===== src/rtl/freq_div_pkg.sv =====
// Shared definitions for the programmable clock divider: FSM encoding and
// the smallest divide ratio the hardware supports.
package freq_div_pkg;

    typedef enum logic {
        IDLE = 1'b0,
        RUN  = 1'b1
    } state_e;

    localparam int unsigned MIN_DIV = 2;

endpackage


===== src/rtl/freq_div_cnt.sv =====
// Period counter for freq_divide_prog: counts 0..term while running, and
// reloads its terminal value (ratio - 1) on request.
module freq_div_cnt #(
    parameter int unsigned      CNT_W    = 16,
    parameter logic [CNT_W-1:0] RST_TERM = 3
) (
    input  logic             clk_i,
    input  logic             rst_ni,
    input  logic             run_i,
    input  logic             load_i,
    input  logic [CNT_W-1:0] load_term_i,
    output logic [CNT_W-1:0] cnt_d_o,
    output logic [CNT_W-1:0] term_d_o,
    output logic             wrap_o
);

    logic [CNT_W-1:0] cnt_q, cnt_d;
    logic [CNT_W-1:0] term_q, term_d;

    assign wrap_o = run_i && (cnt_q == term_q);

    always_comb begin
        cnt_d  = '0;
        term_d = term_q;
        if (run_i && !wrap_o) begin
            cnt_d = cnt_q + CNT_W'(1);
        end
        if (load_i) begin
            term_d = load_term_i;
        end
    end

    always_ff @(posedge clk_i or negedge rst_ni) begin
        if (!rst_ni) begin
            cnt_q  <= '0;
            term_q <= RST_TERM;
        end else begin
            cnt_q  <= cnt_d;
            term_q <= term_d;
        end
    end

    assign cnt_d_o  = cnt_d;
    assign term_d_o = term_d;

endmodule


===== src/rtl/freq_divide_prog.sv =====
// Programmable clock divider with glitch-free ratio changes at period wrap.
// Optional FREQ_DIV_TICK_EN adds a one-cycle 'tick' output on every period start.
module freq_divide_prog
    import freq_div_pkg::*;
#(
    parameter int unsigned CNT_W       = 16,
    parameter int unsigned DEFAULT_DIV = 4
) (
    input  logic             clk,
    input  logic             rst,
    input  logic             en,
    input  logic [CNT_W-1:0] div_val,
    input  logic             div_load,
    output logic             pending,
    output logic             out_clk
`ifdef FREQ_DIV_TICK_EN
    ,
    output logic             tick
`endif
);

    localparam logic [CNT_W-1:0] MIN_N    = CNT_W'(MIN_DIV);
    localparam logic [CNT_W-1:0] DEF_N    = (DEFAULT_DIV < MIN_DIV) ? MIN_N : CNT_W'(DEFAULT_DIV);
    localparam logic [CNT_W-1:0] DEF_TERM = DEF_N - CNT_W'(1);

    state_e           state_q, state_d;
    logic [CNT_W-1:0] shadow_q, shadow_d;
    logic             pending_q, pending_d;
    logic             out_clk_q, out_clk_d;

    logic             cnt_load;
    logic [CNT_W-1:0] cnt_load_term;
    logic [CNT_W-1:0] cnt_d;
    logic [CNT_W-1:0] term_d;
    logic             wrap;
    logic [CNT_W-1:0] cap;

    assign cap = (div_val < MIN_N) ? MIN_N : div_val;

    freq_div_cnt #(
        .CNT_W    (CNT_W),
        .RST_TERM (DEF_TERM)
    ) u_cnt (
        .clk_i       (clk),
        .rst_ni      (rst),
        .run_i       (state_q == RUN),
        .load_i      (cnt_load),
        .load_term_i (cnt_load_term),
        .cnt_d_o     (cnt_d),
        .term_d_o    (term_d),
        .wrap_o      (wrap)
    );

    // IDLE applies ratios immediately; RUN defers them to the wrap edge, where a
    // coincident load only refills the shadow for the following period.
    always_comb begin
        state_d       = state_q;
        shadow_d      = shadow_q;
        pending_d     = pending_q;
        cnt_load      = 1'b0;
        cnt_load_term = shadow_q - CNT_W'(1);
        unique case (state_q)
            IDLE: begin
                pending_d = 1'b0;
                if (div_load) begin
                    shadow_d      = cap;
                    cnt_load      = 1'b1;
                    cnt_load_term = cap - CNT_W'(1);
                end else if (pending_q) begin
                    cnt_load = 1'b1;
                end
                if (en) begin
                    state_d = RUN;
                end
            end
            RUN: begin
                if (wrap) begin
                    cnt_load  = pending_q;
                    pending_d = 1'b0;
                    if (!en) begin
                        state_d = IDLE;
                    end
                end
                if (div_load) begin
                    shadow_d  = cap;
                    pending_d = 1'b1;
                end
            end
            default: state_d = IDLE;
        endcase
    end

    // High while next count <= (N-1)/2, i.e. cnt < ceil(N/2).
    always_comb begin
        out_clk_d = (state_d == RUN) && (cnt_d <= (term_d >> 1));
    end

    always_ff @(posedge clk or negedge rst) begin
        if (!rst) begin
            state_q   <= IDLE;
            shadow_q  <= DEF_N;
            pending_q <= 1'b0;
            out_clk_q <= 1'b0;
        end else begin
            state_q   <= state_d;
            shadow_q  <= shadow_d;
            pending_q <= pending_d;
            out_clk_q <= out_clk_d;
        end
    end

    assign pending = pending_q;
    assign out_clk = out_clk_q;

`ifdef FREQ_DIV_TICK_EN
    logic tick_q, tick_d;

    always_comb begin
        tick_d = (state_d == RUN) && ((state_q == IDLE) || wrap);
    end

    always_ff @(posedge clk or negedge rst) begin
        if (!rst) begin
            tick_q <= 1'b0;
        end else begin
            tick_q <= tick_d;
        end
    end

    assign tick = tick_q;
`endif

endmodule


===== config.mk =====
export PLATFORM = asap7
export DESIGN_NAME = freq_divide_prog
export DESIGN_NICKNAME = d
export VERILOG_FILES = /design/src/rtl/freq_div_pkg.sv /design/src/rtl/freq_div_cnt.sv /design/src/rtl/freq_divide_prog.sv
export SDC_FILE = /design/constraint.sdc
export NUM_CORES = 1
export LEC_CHECK = 0
export ABC_AREA = 1
export BUFFER_PORTS_ARGS = -buffer_cell BUFx2_ASAP7_75t_R
export CORE_ASPECT_RATIO = 0.7
export CORE_MARGIN = 0.5
export CORE_UTILIZATION = 65
export CORNER = TC
export DETAILED_ROUTE_END_ITERATION = 10
export HOLD_SLACK_MARGIN = 3.0
export PLACE_DENSITY = 0.95
export SLEW_MARGIN = 20
export SYNTH_ARGS = -nofsm -noshare
export SYNTH_HDL_FRONTEND = slang
export SYNTH_HIERARCHICAL = 1
export SYNTH_MINIMUM_KEEP_SIZE = 0
export SYNTH_SLANG_ARGS = --single-unit

===== constraint.sdc =====
# times in ps, capacitances in fF
create_clock -name clk -period 720 [get_ports clk]
set_input_delay 108 -clock clk [delete_from_list [all_inputs] [get_ports clk]]
set_output_delay 108 -clock clk [all_outputs]
set_load 2 [all_outputs]

==> out/metrics.cfg, run 1 <==
[cts]
cts.sinks=51
cts.clk_slew.worst_paths_ps=28
cts_buffer_depth=2
cts_setup_buffers=0
cts_hold_buf=0
cts_resized=0
cts_root_buf=BUFx4
htreeDepth=2
cts_tree=built
cts_made_buffers=5
insertion_delay_ps=59

[synthesis]
async_flop_share=1.00
yosysTopAreaCellShare=0.316
syn_inst=468
yosys_register_bits=51
ys_warn_count=33
synth.distinct_cells=31
synth_area_leaders=DFFASRHQNx1, NOR2x1, NAND2x1
synth_top_area_cell=DFFASRHQNx1
synth.most_common_cell=NOR2x1
ys_top_cells_by_count=NOR2x1, INVx1, DFFASRHQNx1
ys_dominant_reg_cell=DFFASRHQNx1
syn_area_um2=61.3
syn_area_per_cell_um2=0.131
seq_area_frac_synth=0.316

[routing]
drc=0
route.m3.wl_um=502
drt-m2-wl_um=441
dr_wl_m4_um=122
drt-initial-drc-count=98
postRouteWirelength_um=1080
drt-vias-per-instance=6.99
wl_per_cell_um=1.83
vias=4147
final_antenna_net_count=0
drt_first_pass_iters=3

[placement]
dp_hpwl_um=882
gp_congestion=0.567
port-buffer-count=21

[grt]
grt_max_degree=52
track_usage=0.120
grt_pass1_wl_um=1790
grt_overflow_total=0
grt_pass1_vias=3748

[sta]
tightest_slew_ps=229
finalHoldViolCount=0
period_needed_ps=528
fin_skew_ps=3.83
tns_ps=0
holdWs_ps=68.8
max-slew-margin-rel=0.284
fin_crit_sh=0.733
max_freq_mhz=1890
slew_viol_final=0
setup-violations-final=0
rsz0062_at_grt=no

[power_and_ir_drop]
vdd_drop_max_uv=1680
seqPwrFrac=0.352
powerDensity_nw_per_um2=4080
pwr-share-clk=0.181
switchingPower_w=0.000109
intPower_w=0.000162
p_leak_nw=45.4
p_comb_frac=0.467
swShare=0.403

[floorplanning]
coreArea_um2=90.5
die-area_um2=115
die_x_um=12.6
num_rows=29
die_h_um=9.12
ioPinCount=22
floorplan.initialDensity=0.677

[setup_path]
start_kind=flip-flop
critPathCaptureType=flip-flop
worstPathArrival_ps=569
r2r_slack_ps=192
cp.required_ps=761
worstRegToRegCells=15
rr_endpoint=out_clk$_DFF_PN0_
crit_type=flip-flop to flip-flop
path_max_fanout=32
reg2reg_from=u_cnt/cnt_q[4]$_DFF_PN0_

[min_path]
min_to=state_q$_DFF_PN0_
hp-class=primary input to flip-flop
hold_start=en
whs_path_depth=3

[layout]
antenna_cells=0
drive_gt1_frac=0.230
num-nets-final=555
synthToLayoutAreaGrowth_pct=8.45

[outcome]
outcome=finished clean

[run]
cap_violations=0

[final cells by class]
type,count,area [µm²]
tap,58,1.69
tie,51,2.23
multi-input combinational,349,38.1
inverter,52,2.27
clock buffer,7,0.889
sequential,51,19.3
fill,439,24.0
timing repair buffer,25,1.88
[layer usage]
metal  track usage  part of all wire
M2           0.329              0.41
M3           0.218              0.46
M4          0.0230              0.11
M5          0.0211             0.016
M6               0                 0
M7               0                 0
[per-stage QoR]
stage	cells	power [W]	instance area [µm²]	utilization	worst slack (ps)
final	593	0.000271	66.4	0.734	192
after global routing	593	0.000280	66.4	0.734	175
after CTS	593	0.000271	66.4	0.734	201
after detailed placement	586	0.000223	65.6	0.724	171
after global placement	586	0.000220	65.6	0.724	183
after floorplan	517	0.000206	63.4	-	227
[registers in the layout (all words and copies together), names as in the netlist]
| signal | count |
|---|---|
| shadow_q | 16 |
| u_cnt/cnt_q | 16 |
| u_cnt/term_q | 16 |
| out_clk | 1 |
| pending | 1 |
| state_q | 1 |
[worst max path at each step]
stage / cells past startpoint / slack, ps / to / from
after floorplan: 17 / 227 / out_clk$_DFF_PN0_ / div_val[1]
after global placement: 19 / 183 / out_clk$_DFF_PN0_ / div_val[11]
after detailed placement: 19 / 171 / out_clk$_DFF_PN0_ / div_val[6]
after CTS: 15 / 201 / out_clk$_DFF_PN0_ / u_cnt/cnt_q[4]$_DFF_PN0_
after global routing: 17 / 175 / out_clk$_DFF_PN0_ / u_cnt/cnt_q[4]$_DFF_PN0_
final: 15 / 192 / out_clk$_DFF_PN0_ / u_cnt/cnt_q[4]$_DFF_PN0_
[placed cells by master (no fill, tap or decap), drive strengths merged]
cell	netlist	routed
OR4	1	1
AO22	3	3
NOR2	94	94
NOR3	7	7
AND5	2	2
OR2	13	13
AOI21	19	19
AOI22	4	4
OAI21	20	20
OAI22	1	1
AND2	11	11
AND3	12	12
TIEHI	2	51
OR3	3	3
AO21	43	43
NAND3	13	13
OA21	8	8
INV	52	52
DFFASRHQN	51	51
XOR2	11	11
BUF	14	32
NAND2	53	53
XNOR2	28	28
MAJ	3	3
[power groups by stage]
stage	clock, W	combinational (W)	sequential [W]
3_3_place_gp	0	0.000123	0.0000972
4_1_cts	0.0000496	0.000126	0.0000955
3_5_place_dp	0	0.000125	0.0000976
2_1_floorplan	0	0.000111	0.0000954
5_1_grt	0.0000515	0.000131	0.0000967
6_report	0.0000490	0.000127	0.0000956
[worst max-delay path, stage by stage (launching register included)]
cell	delay, ps
DFFASRHQNx1	82
INVx1	32
OR2x2	26
AND3x1	27
NAND3x1	14
NOR3x1	15
NOR2x1	20
AOI21x1	17
BUFx3	53
NOR2x1	27
AO21x1	37
XNOR2x2	36
AND5x1	47
INVx1	14
OR4x1	37
AOI21x1	13
[logic make-up (layout without fill, tap and decap cells)]
| logic type | Yosys count | count (layout) | synth area share |
|---|---|---|---|
| AOI/OAI and AO/OA | 98 | 98 | 0.167 |
| xor gates and xnor gates | 39 | 39 | 0.103 |
| adders and majority gates | 3 | 3 | 0.00643 |
| buffers and inverters | 66 | 84 | 0.0604 |
| DFF | 51 | 51 | 0.316 |
| other | 2 | 51 | 0.00143 |
| and+or+nand+nor | 209 | 209 | 0.346 |
Power figures use the tool's default switching activity.
==> run 2, diff against run 1 <==
- ABC_AREA: 1 -> 0
- CORE_UTILIZATION: 65 -> 56
- PLACE_DENSITY: 0.95 -> 0.89
- clock period: 720 -> 430 ps (I/O delays scaled with it)
==> out/metrics.cfg, run 2 <==
[floorplanning]
num_rows=29  ; unchanged
coreArea_um2=90.5  ; unchanged
die_h_um=9.12  ; about the same
ioPinCount=22  ; unchanged
die-area_um2=115  ; about the same
die_x_um=12.6  ; about the same
floorplan.initialDensity=0.583  ; -0.0939

[sta]
fin_ws_ps=-69.9  ; -262 ps
max-slew-margin-rel=0.596  ; +0.312
finalHoldViolCount=0  ; unchanged
rsz0062_at_grt=yes
fin_crit_sh=1.16  ; +0.429
tightest_slew_ps=129  ; -99.8 ps
period_needed_ps=500  ; -28.0 ps
fin_skew_ps=5.47  ; +1.64 ps
max_freq_mhz=2000  ; +5.6%
holdWs_ps=10.0  ; -58.8 ps
setup-violations-final=1  ; +1
slew_viol_final=0  ; unchanged

[setup_path]
critPathTopFamily=simple AND/OR/NAND/NOR gates
worstRegToRegCells=18  ; +3
crit_cells=18  ; +3
slowest_delay_ps=70  ; -12 ps
critPathCaptureType=flip-flop
worstPathArrival_ps=547  ; -22 ps
slowest_stage=DFFASRHQNx1
start_kind=flip-flop
worstPathCellList=XOR2x2 -> OR4x1 -> OR5x1 -> OR3x2 -> NOR2x2 -> AO21x1 -> OA21x2 -> INVx4 -> BUFx6f -> NAND2x1 -> OA21x2 -> XNOR2x2 -> NAND2x1 -> OR3x1 -> NOR2x1 -> BUFx3 -> OAI21x1 -> AO21x1
timing.critical_path.buf_inv=3  ; unchanged
crit_type=flip-flop to flip-flop
cp.required_ps=477  ; -284 ps
path_max_fanout=5  ; -84%

[synthesis]
ys_top_cells_by_count=DFFASRHQNx1, NAND2x1, INVx1, XOR2x2
ys_warn_count=33  ; unchanged
syn_area_per_cell_um2=0.141  ; +8.1%
syn_inst=373  ; -20%
synth_area_leaders=DFFASRHQNx1, XOR2x2, XNOR2x2
synth.distinct_cells=40  ; +29%
synth.most_common_cell=DFFASRHQNx1
yosys_register_bits=51  ; unchanged
ys_dominant_reg_cell=DFFASRHQNx1
seq_area_frac_synth=0.366  ; +0.0508
syn_area_um2=52.8  ; -14%
async_flop_share=1.00  ; unchanged
synth_top_area_cell=DFFASRHQNx1
yosysTopAreaCellShare=0.366  ; +0.0508

[routing]
wl_per_cell_um=1.94  ; +5.9%
vias=4202  ; +1.3%
drc=0  ; unchanged
drt-initial-drc-count=55  ; -44%
drt-vias-per-instance=6.87  ; -1.8%
postRouteWirelength_um=1190  ; +9.3%
final_antenna_net_count=0  ; unchanged
drt_first_pass_iters=3  ; unchanged

[layout]
num-nets-final=573  ; +3.2%
regArea_um2=19.3  ; unchanged
layout_commonest_cell=BUFx3
stdcell_count=612  ; +3.2%
layout_common_cells=BUFx3, DFFASRHQNx1, TIEHIx1
multi_input_area_um2=31.2  ; -18%
synthToLayoutAreaGrowth_pct=31.4
postLayoutCoreUtil=0.766  ; +0.0319
fillers=400  ; -8.9%
drive_gt1_frac=0.487  ; +0.257
antenna_cells=0  ; unchanged
reg_top3=shadow_q: 16 flops, u_cnt/cnt_q: 16 flops, u_cnt/term_q: 16 flops

[outcome]
violations=setup timing
outcome=finished, violations left

[power_and_ir_drop]
p_leak_nw=61.6  ; +36%
vdd_drop_max_uv=2220  ; +32%
powerDensity_nw_per_um2=6860  ; +68%

[grt]
grt_max_degree=52  ; unchanged
grt_overflow_total=0  ; unchanged
grt_pass1_wl_um=1870  ; +4.5%
grt_pass1_vias=3904  ; +4.2%
track_usage=0.129  ; +0.00850

[placement]
place_inst=593  ; +1.2%
place_ws_ps=-80.3  ; -251 ps
dp_hpwl_um=909  ; +3.1%
port-buffer-count=21  ; unchanged
gp_congestion=0.600  ; +5.9%

[cts]
insertion_delay_ps=61  ; +2 ps
htreeDepth=2  ; unchanged
cts_made_buffers=5  ; unchanged
cts_root_buf=BUFx4
cts.clk_slew.worst_paths_ps=29  ; about the same
cts.sinks=51  ; unchanged
cts_buffer_depth=2  ; unchanged
cts_tree=built

[run]
cap_violations=0  ; unchanged

[min_path]
hp-class=primary input to async pin

[run 2: repair_timing]
action / in CTS / in global routing
cloned: 1 / 0
setup endpoints to repair: 1 / 1
hold endpoints to repair: 0 / 5
pin swaps: 10 / 1
gates resized for setup: 6 / 0
hold buffers: 0 / 1
setup buffers: 7 / 0
[run 2: worst paths after layout]
kind / slack (ps) / from / end
worst max-delay path: -70 / u_cnt/cnt_q[4]$_DFF_PN0_ / out_clk$_DFF_PN0_
max in group asynchronous: 336 / rst / u_cnt/term_q[13]$_DFF_PN0_
worst max register to register: -70 / u_cnt/cnt_q[4]$_DFF_PN0_ / out_clk$_DFF_PN0_
min in group clk: 28 / div_val[15] / shadow_q[15]$_DFFE_PN0P_
worst min-delay path: 10 / rst / u_cnt/cnt_q[5]$_DFF_PN0_
worst min register to register: 76 / shadow_q[13]$_DFFE_PN0P_ / shadow_q[13]$_DFFE_PN0P_
[run 2: layer usage]
layer / wire [µm] / vias to the layer above / part of all wire / track usage
M2: 422 / 2282 / 0.36 / 0.311
M3: 585 / 317 / 0.49 / 0.259
M7: 0 / - / 0 / 0
M1: - / 1584 / - / -
M4: 160 / 19 / 0.14 / 0.0353
M5: 18 / 0 / 0.015 / 0.0211
M6: 0 / 0 / 0 / 0
[run 2: per-stage QoR]
| stage | power, W | TNS (ps) | instance area (µm²) |
|---|---|---|---|
| after floorplan | 0.000315 | -103 | 55.1 |
| after CTS | 0.000471 | -66.2 | 68.6 |
| final | 0.000476 | -69.9 | 69.3 |
| after detailed placement | 0.000385 | -80.3 | 66.6 |
| after global placement | 0.000381 | -69.8 | 66.6 |
| after global routing | 0.000489 | -81.2 | 69.3 |
[run 2: cell type report]
class / instances / area share
repair inverters: 1 / 0.000841
repair buffers: 136 / 0.180
clock buffers: 7 / 0.0128
multi-input cells: 278 / 0.450
flip-flops and latches: 51 / 0.279
well taps: 58 / 0.0244
tie cells: 51 / 0.0322
clock inverters: 1 / 0.00105
inverters: 29 / 0.0193
[run 2: kinds of logic after synthesis]
logic type,Yosys count,synth area share
XOR/XNOR,55,0.168
buffers and inverters,42,0.0428
other,2,0.00166
adder cells (fa/ha/maj),3,0.00746
AO/OA/AOI/OAI,83,0.167
AND/OR/NAND/NOR,137,0.246
flip-flops,51,0.366
[run 2: power breakdown]
part / leakage, nW / total (W) / internal (W) / switching, W
clock network: 1.22 / 0.0000858 / 0.0000397 / 0.0000462
logic: 51.2 / 0.000233 / 0.000137 / 0.0000960
registers: 9.15 / 0.000157 / 0.000141 / 0.0000155
==> run 3, diff against run 2 <==
- CORE_UTILIZATION: 56 -> 62
- PLACE_DENSITY: 0.89 -> 0.93
- clock period: 430 -> 470 ps (I/O delays scaled with it)
==> out/metrics.cfg, run 3 (same netlist as run 2, synthesis figures left out) <==
[placement]
dp_hpwl_um=881  ; -3.1%
postPlaceCellArea_um2=63.8  ; -4.3%
port-buffer-count=21  ; unchanged
gp_congestion=0.608  ; +1.3%
place_ws_ps=-28.1  ; +52.2 ps

[floorplanning]
num_rows=28  ; -3.4%
floorplan.initialDensity=0.637  ; +0.0535
coreArea_um2=82.9  ; -8.4%
ioPinCount=22  ; unchanged
die-area_um2=105  ; -8.8%
die_x_um=12.0  ; -4.6%
die_h_um=8.72  ; -4.4%

[sta]
fin_crit_sh=1.08  ; -0.0801
setup-violations-final=1  ; unchanged
finalHoldViolCount=0  ; unchanged
period_needed_ps=509  ; +8.86 ps
max_freq_mhz=1970  ; -1.7%
fin_ws_ps=-38.8  ; +31.1 ps
fin_skew_ps=5.29  ; -0.182 ps
holdWs_ps=31.9  ; +21.8 ps
slew_viol_final=0  ; unchanged
max-slew-margin-rel=0.257  ; -0.340
rsz0062_at_grt=yes
tightest_slew_ps=238  ; +109 ps

[setup_path]
critPathCaptureType=flip-flop
r2r_slack_ps=-39  ; +31 ps
worstRegToRegCells=16  ; -2
worstPathArrival_ps=553  ; +6 ps
rr_endpoint=out_clk$_DFF_PN0_
reg2reg_from=u_cnt/cnt_q[15]$_DFF_PN0_
cp.required_ps=514  ; +37 ps
start_kind=flip-flop
path_max_fanout=7  ; +2
crit_type=flip-flop to flip-flop

[cts]
cts.sinks=51  ; unchanged
cts_root_buf=BUFx4
htreeDepth=2  ; unchanged
cts_buffer_depth=2  ; unchanged
cts_tree=built
cts_made_buffers=5  ; unchanged
cts_hold_buf=0  ; unchanged
cts.clk_slew.worst_paths_ps=31  ; +2 ps
insertion_delay_ps=61  ; about the same

[grt]
grt_pass1_wl_um=1810  ; -3.5%
grt_pass1_vias=3732  ; -4.4%
grt_max_degree=52  ; unchanged
track_usage=0.137  ; +0.00792
grt_overflow_total=0  ; unchanged

[routing]
final_antenna_net_count=0  ; unchanged
drt-vias-per-instance=7.15  ; +4.1%
drt_first_pass_iters=3  ; unchanged
vias=4118  ; -2.0%
wl_per_cell_um=2.02  ; +4.5%
drt-initial-drc-count=106  ; +93%
drc=0  ; unchanged
postRouteWirelength_um=1170  ; -1.7%

[min_path]
min_to=state_q$_DFF_PN0_
hold_start=en
whs_path_depth=2
hp-class=primary input to flip-flop

[run]
cap_violations=0  ; unchanged

[layout]
synthToLayoutAreaGrowth_pct=24.6
antenna_cells=0  ; unchanged
drive_gt1_frac=0.456  ; -0.0316
postLayoutCoreUtil=0.793  ; +0.0269
num-nets-final=539  ; -5.9%
layout_commonest_cell=BUFx3
layout_common_cells=BUFx3, DFFASRHQNx1, TIEHIx1
fin_area_um2=65.7  ; -5.2%
reg_top3=shadow_q: 16 flops, u_cnt/cnt_q: 16 flops, u_cnt/term_q: 16 flops

[power_and_ir_drop]
total_power_w=0.000416  ; -13%
p_leak_nw=55.2  ; -10%
vdd_drop_max_uv=4590  ; +110%
powerDensity_nw_per_um2=6320  ; -7.8%

[outcome]
violations=setup timing
outcome=finished, violations left

[run 3: what timing repair did]
action / CTS / global route
endpoints found under the setup margin: 1 / 1
resized for setup: 8 / 3
pin swaps: 9 / 5
gates cloned: 1 / 0
setup buffers: 4 / 2
[run 3: per-stage QoR]
stage	cells	TNS [ps]
5_1_grt	576	-49.9
4_1_cts	574	-26.5
2_1_floorplan	422	-62.6
3_3_place_gp	561	-18.6
3_5_place_dp	561	-28.1
6_report	576	-38.8
[run 3: metal layers]
layer,wire [µm],GRT usage,up-vias
M1,-,-,1514
M2,398,0.343,2270
M3,601,0.280,312
M4,150,0.0213,22
M5,14,0.0196,0
M6,0,0,0
M7,0,0,-
[run 3: final cells by class]
class,count,area (µm²)
multi-input cells,278,31.3
flip-flops and latches,51,19.3
fillers,363,17.1
repair buffers,102,8.94
tie cells,51,2.23
well taps,56,1.63
inverters,29,1.33
clock buffers,6,0.714
clock inverters,2,0.175
repair inverters,1,0.0583
[run 3: worst max-delay path, cell delays in order (launching register included)]
cell	delay [ps]
DFFASRHQNx1	68
XOR2x2	33
OR4x1	37
OR5x1	39
OR3x2	41
NOR2x2	13
AO21x1	21
OA21x2	30
INVx4	17
BUFx6f	23
OA21x2	29
XNOR2x2	27
OA211x2	37
OA21x2	20
OA21x2	24
OAI21x1	13
AO21x1	20
[run 3: how the worst max path moves through the flow]
stage | from | endpoint | slack (ps) | cells after the start
global placement | u_cnt/cnt_q[15]$_DFF_PN0_ | out_clk$_DFF_PN0_ | -19 | 16
CTS | u_cnt/cnt_q[15]$_DFF_PN0_ | out_clk$_DFF_PN0_ | -26 | 17
global route | u_cnt/cnt_q[15]$_DFF_PN0_ | out_clk$_DFF_PN0_ | -50 | 17
detailed placement | u_cnt/cnt_q[15]$_DFF_PN0_ | out_clk$_DFF_PN0_ | -28 | 17
finish | u_cnt/cnt_q[15]$_DFF_PN0_ | out_clk$_DFF_PN0_ | -39 | 16
floorplan | u_cnt/cnt_q[6]$_DFF_PN0_ | out_clk$_DFF_PN0_ | -63 | 18
[run 3: power breakdown]
part / total, W / switching, W / internal (W) / leakage [nW]
logic: 0.000195 / 0.0000825 / 0.000113 / 45.0
clock network: 0.0000752 / 0.0000448 / 0.0000304 / 1.11
registers: 0.000145 / 0.0000158 / 0.000129 / 9.15
total: 0.000416 / 0.000143 / 0.000273 / 55.2
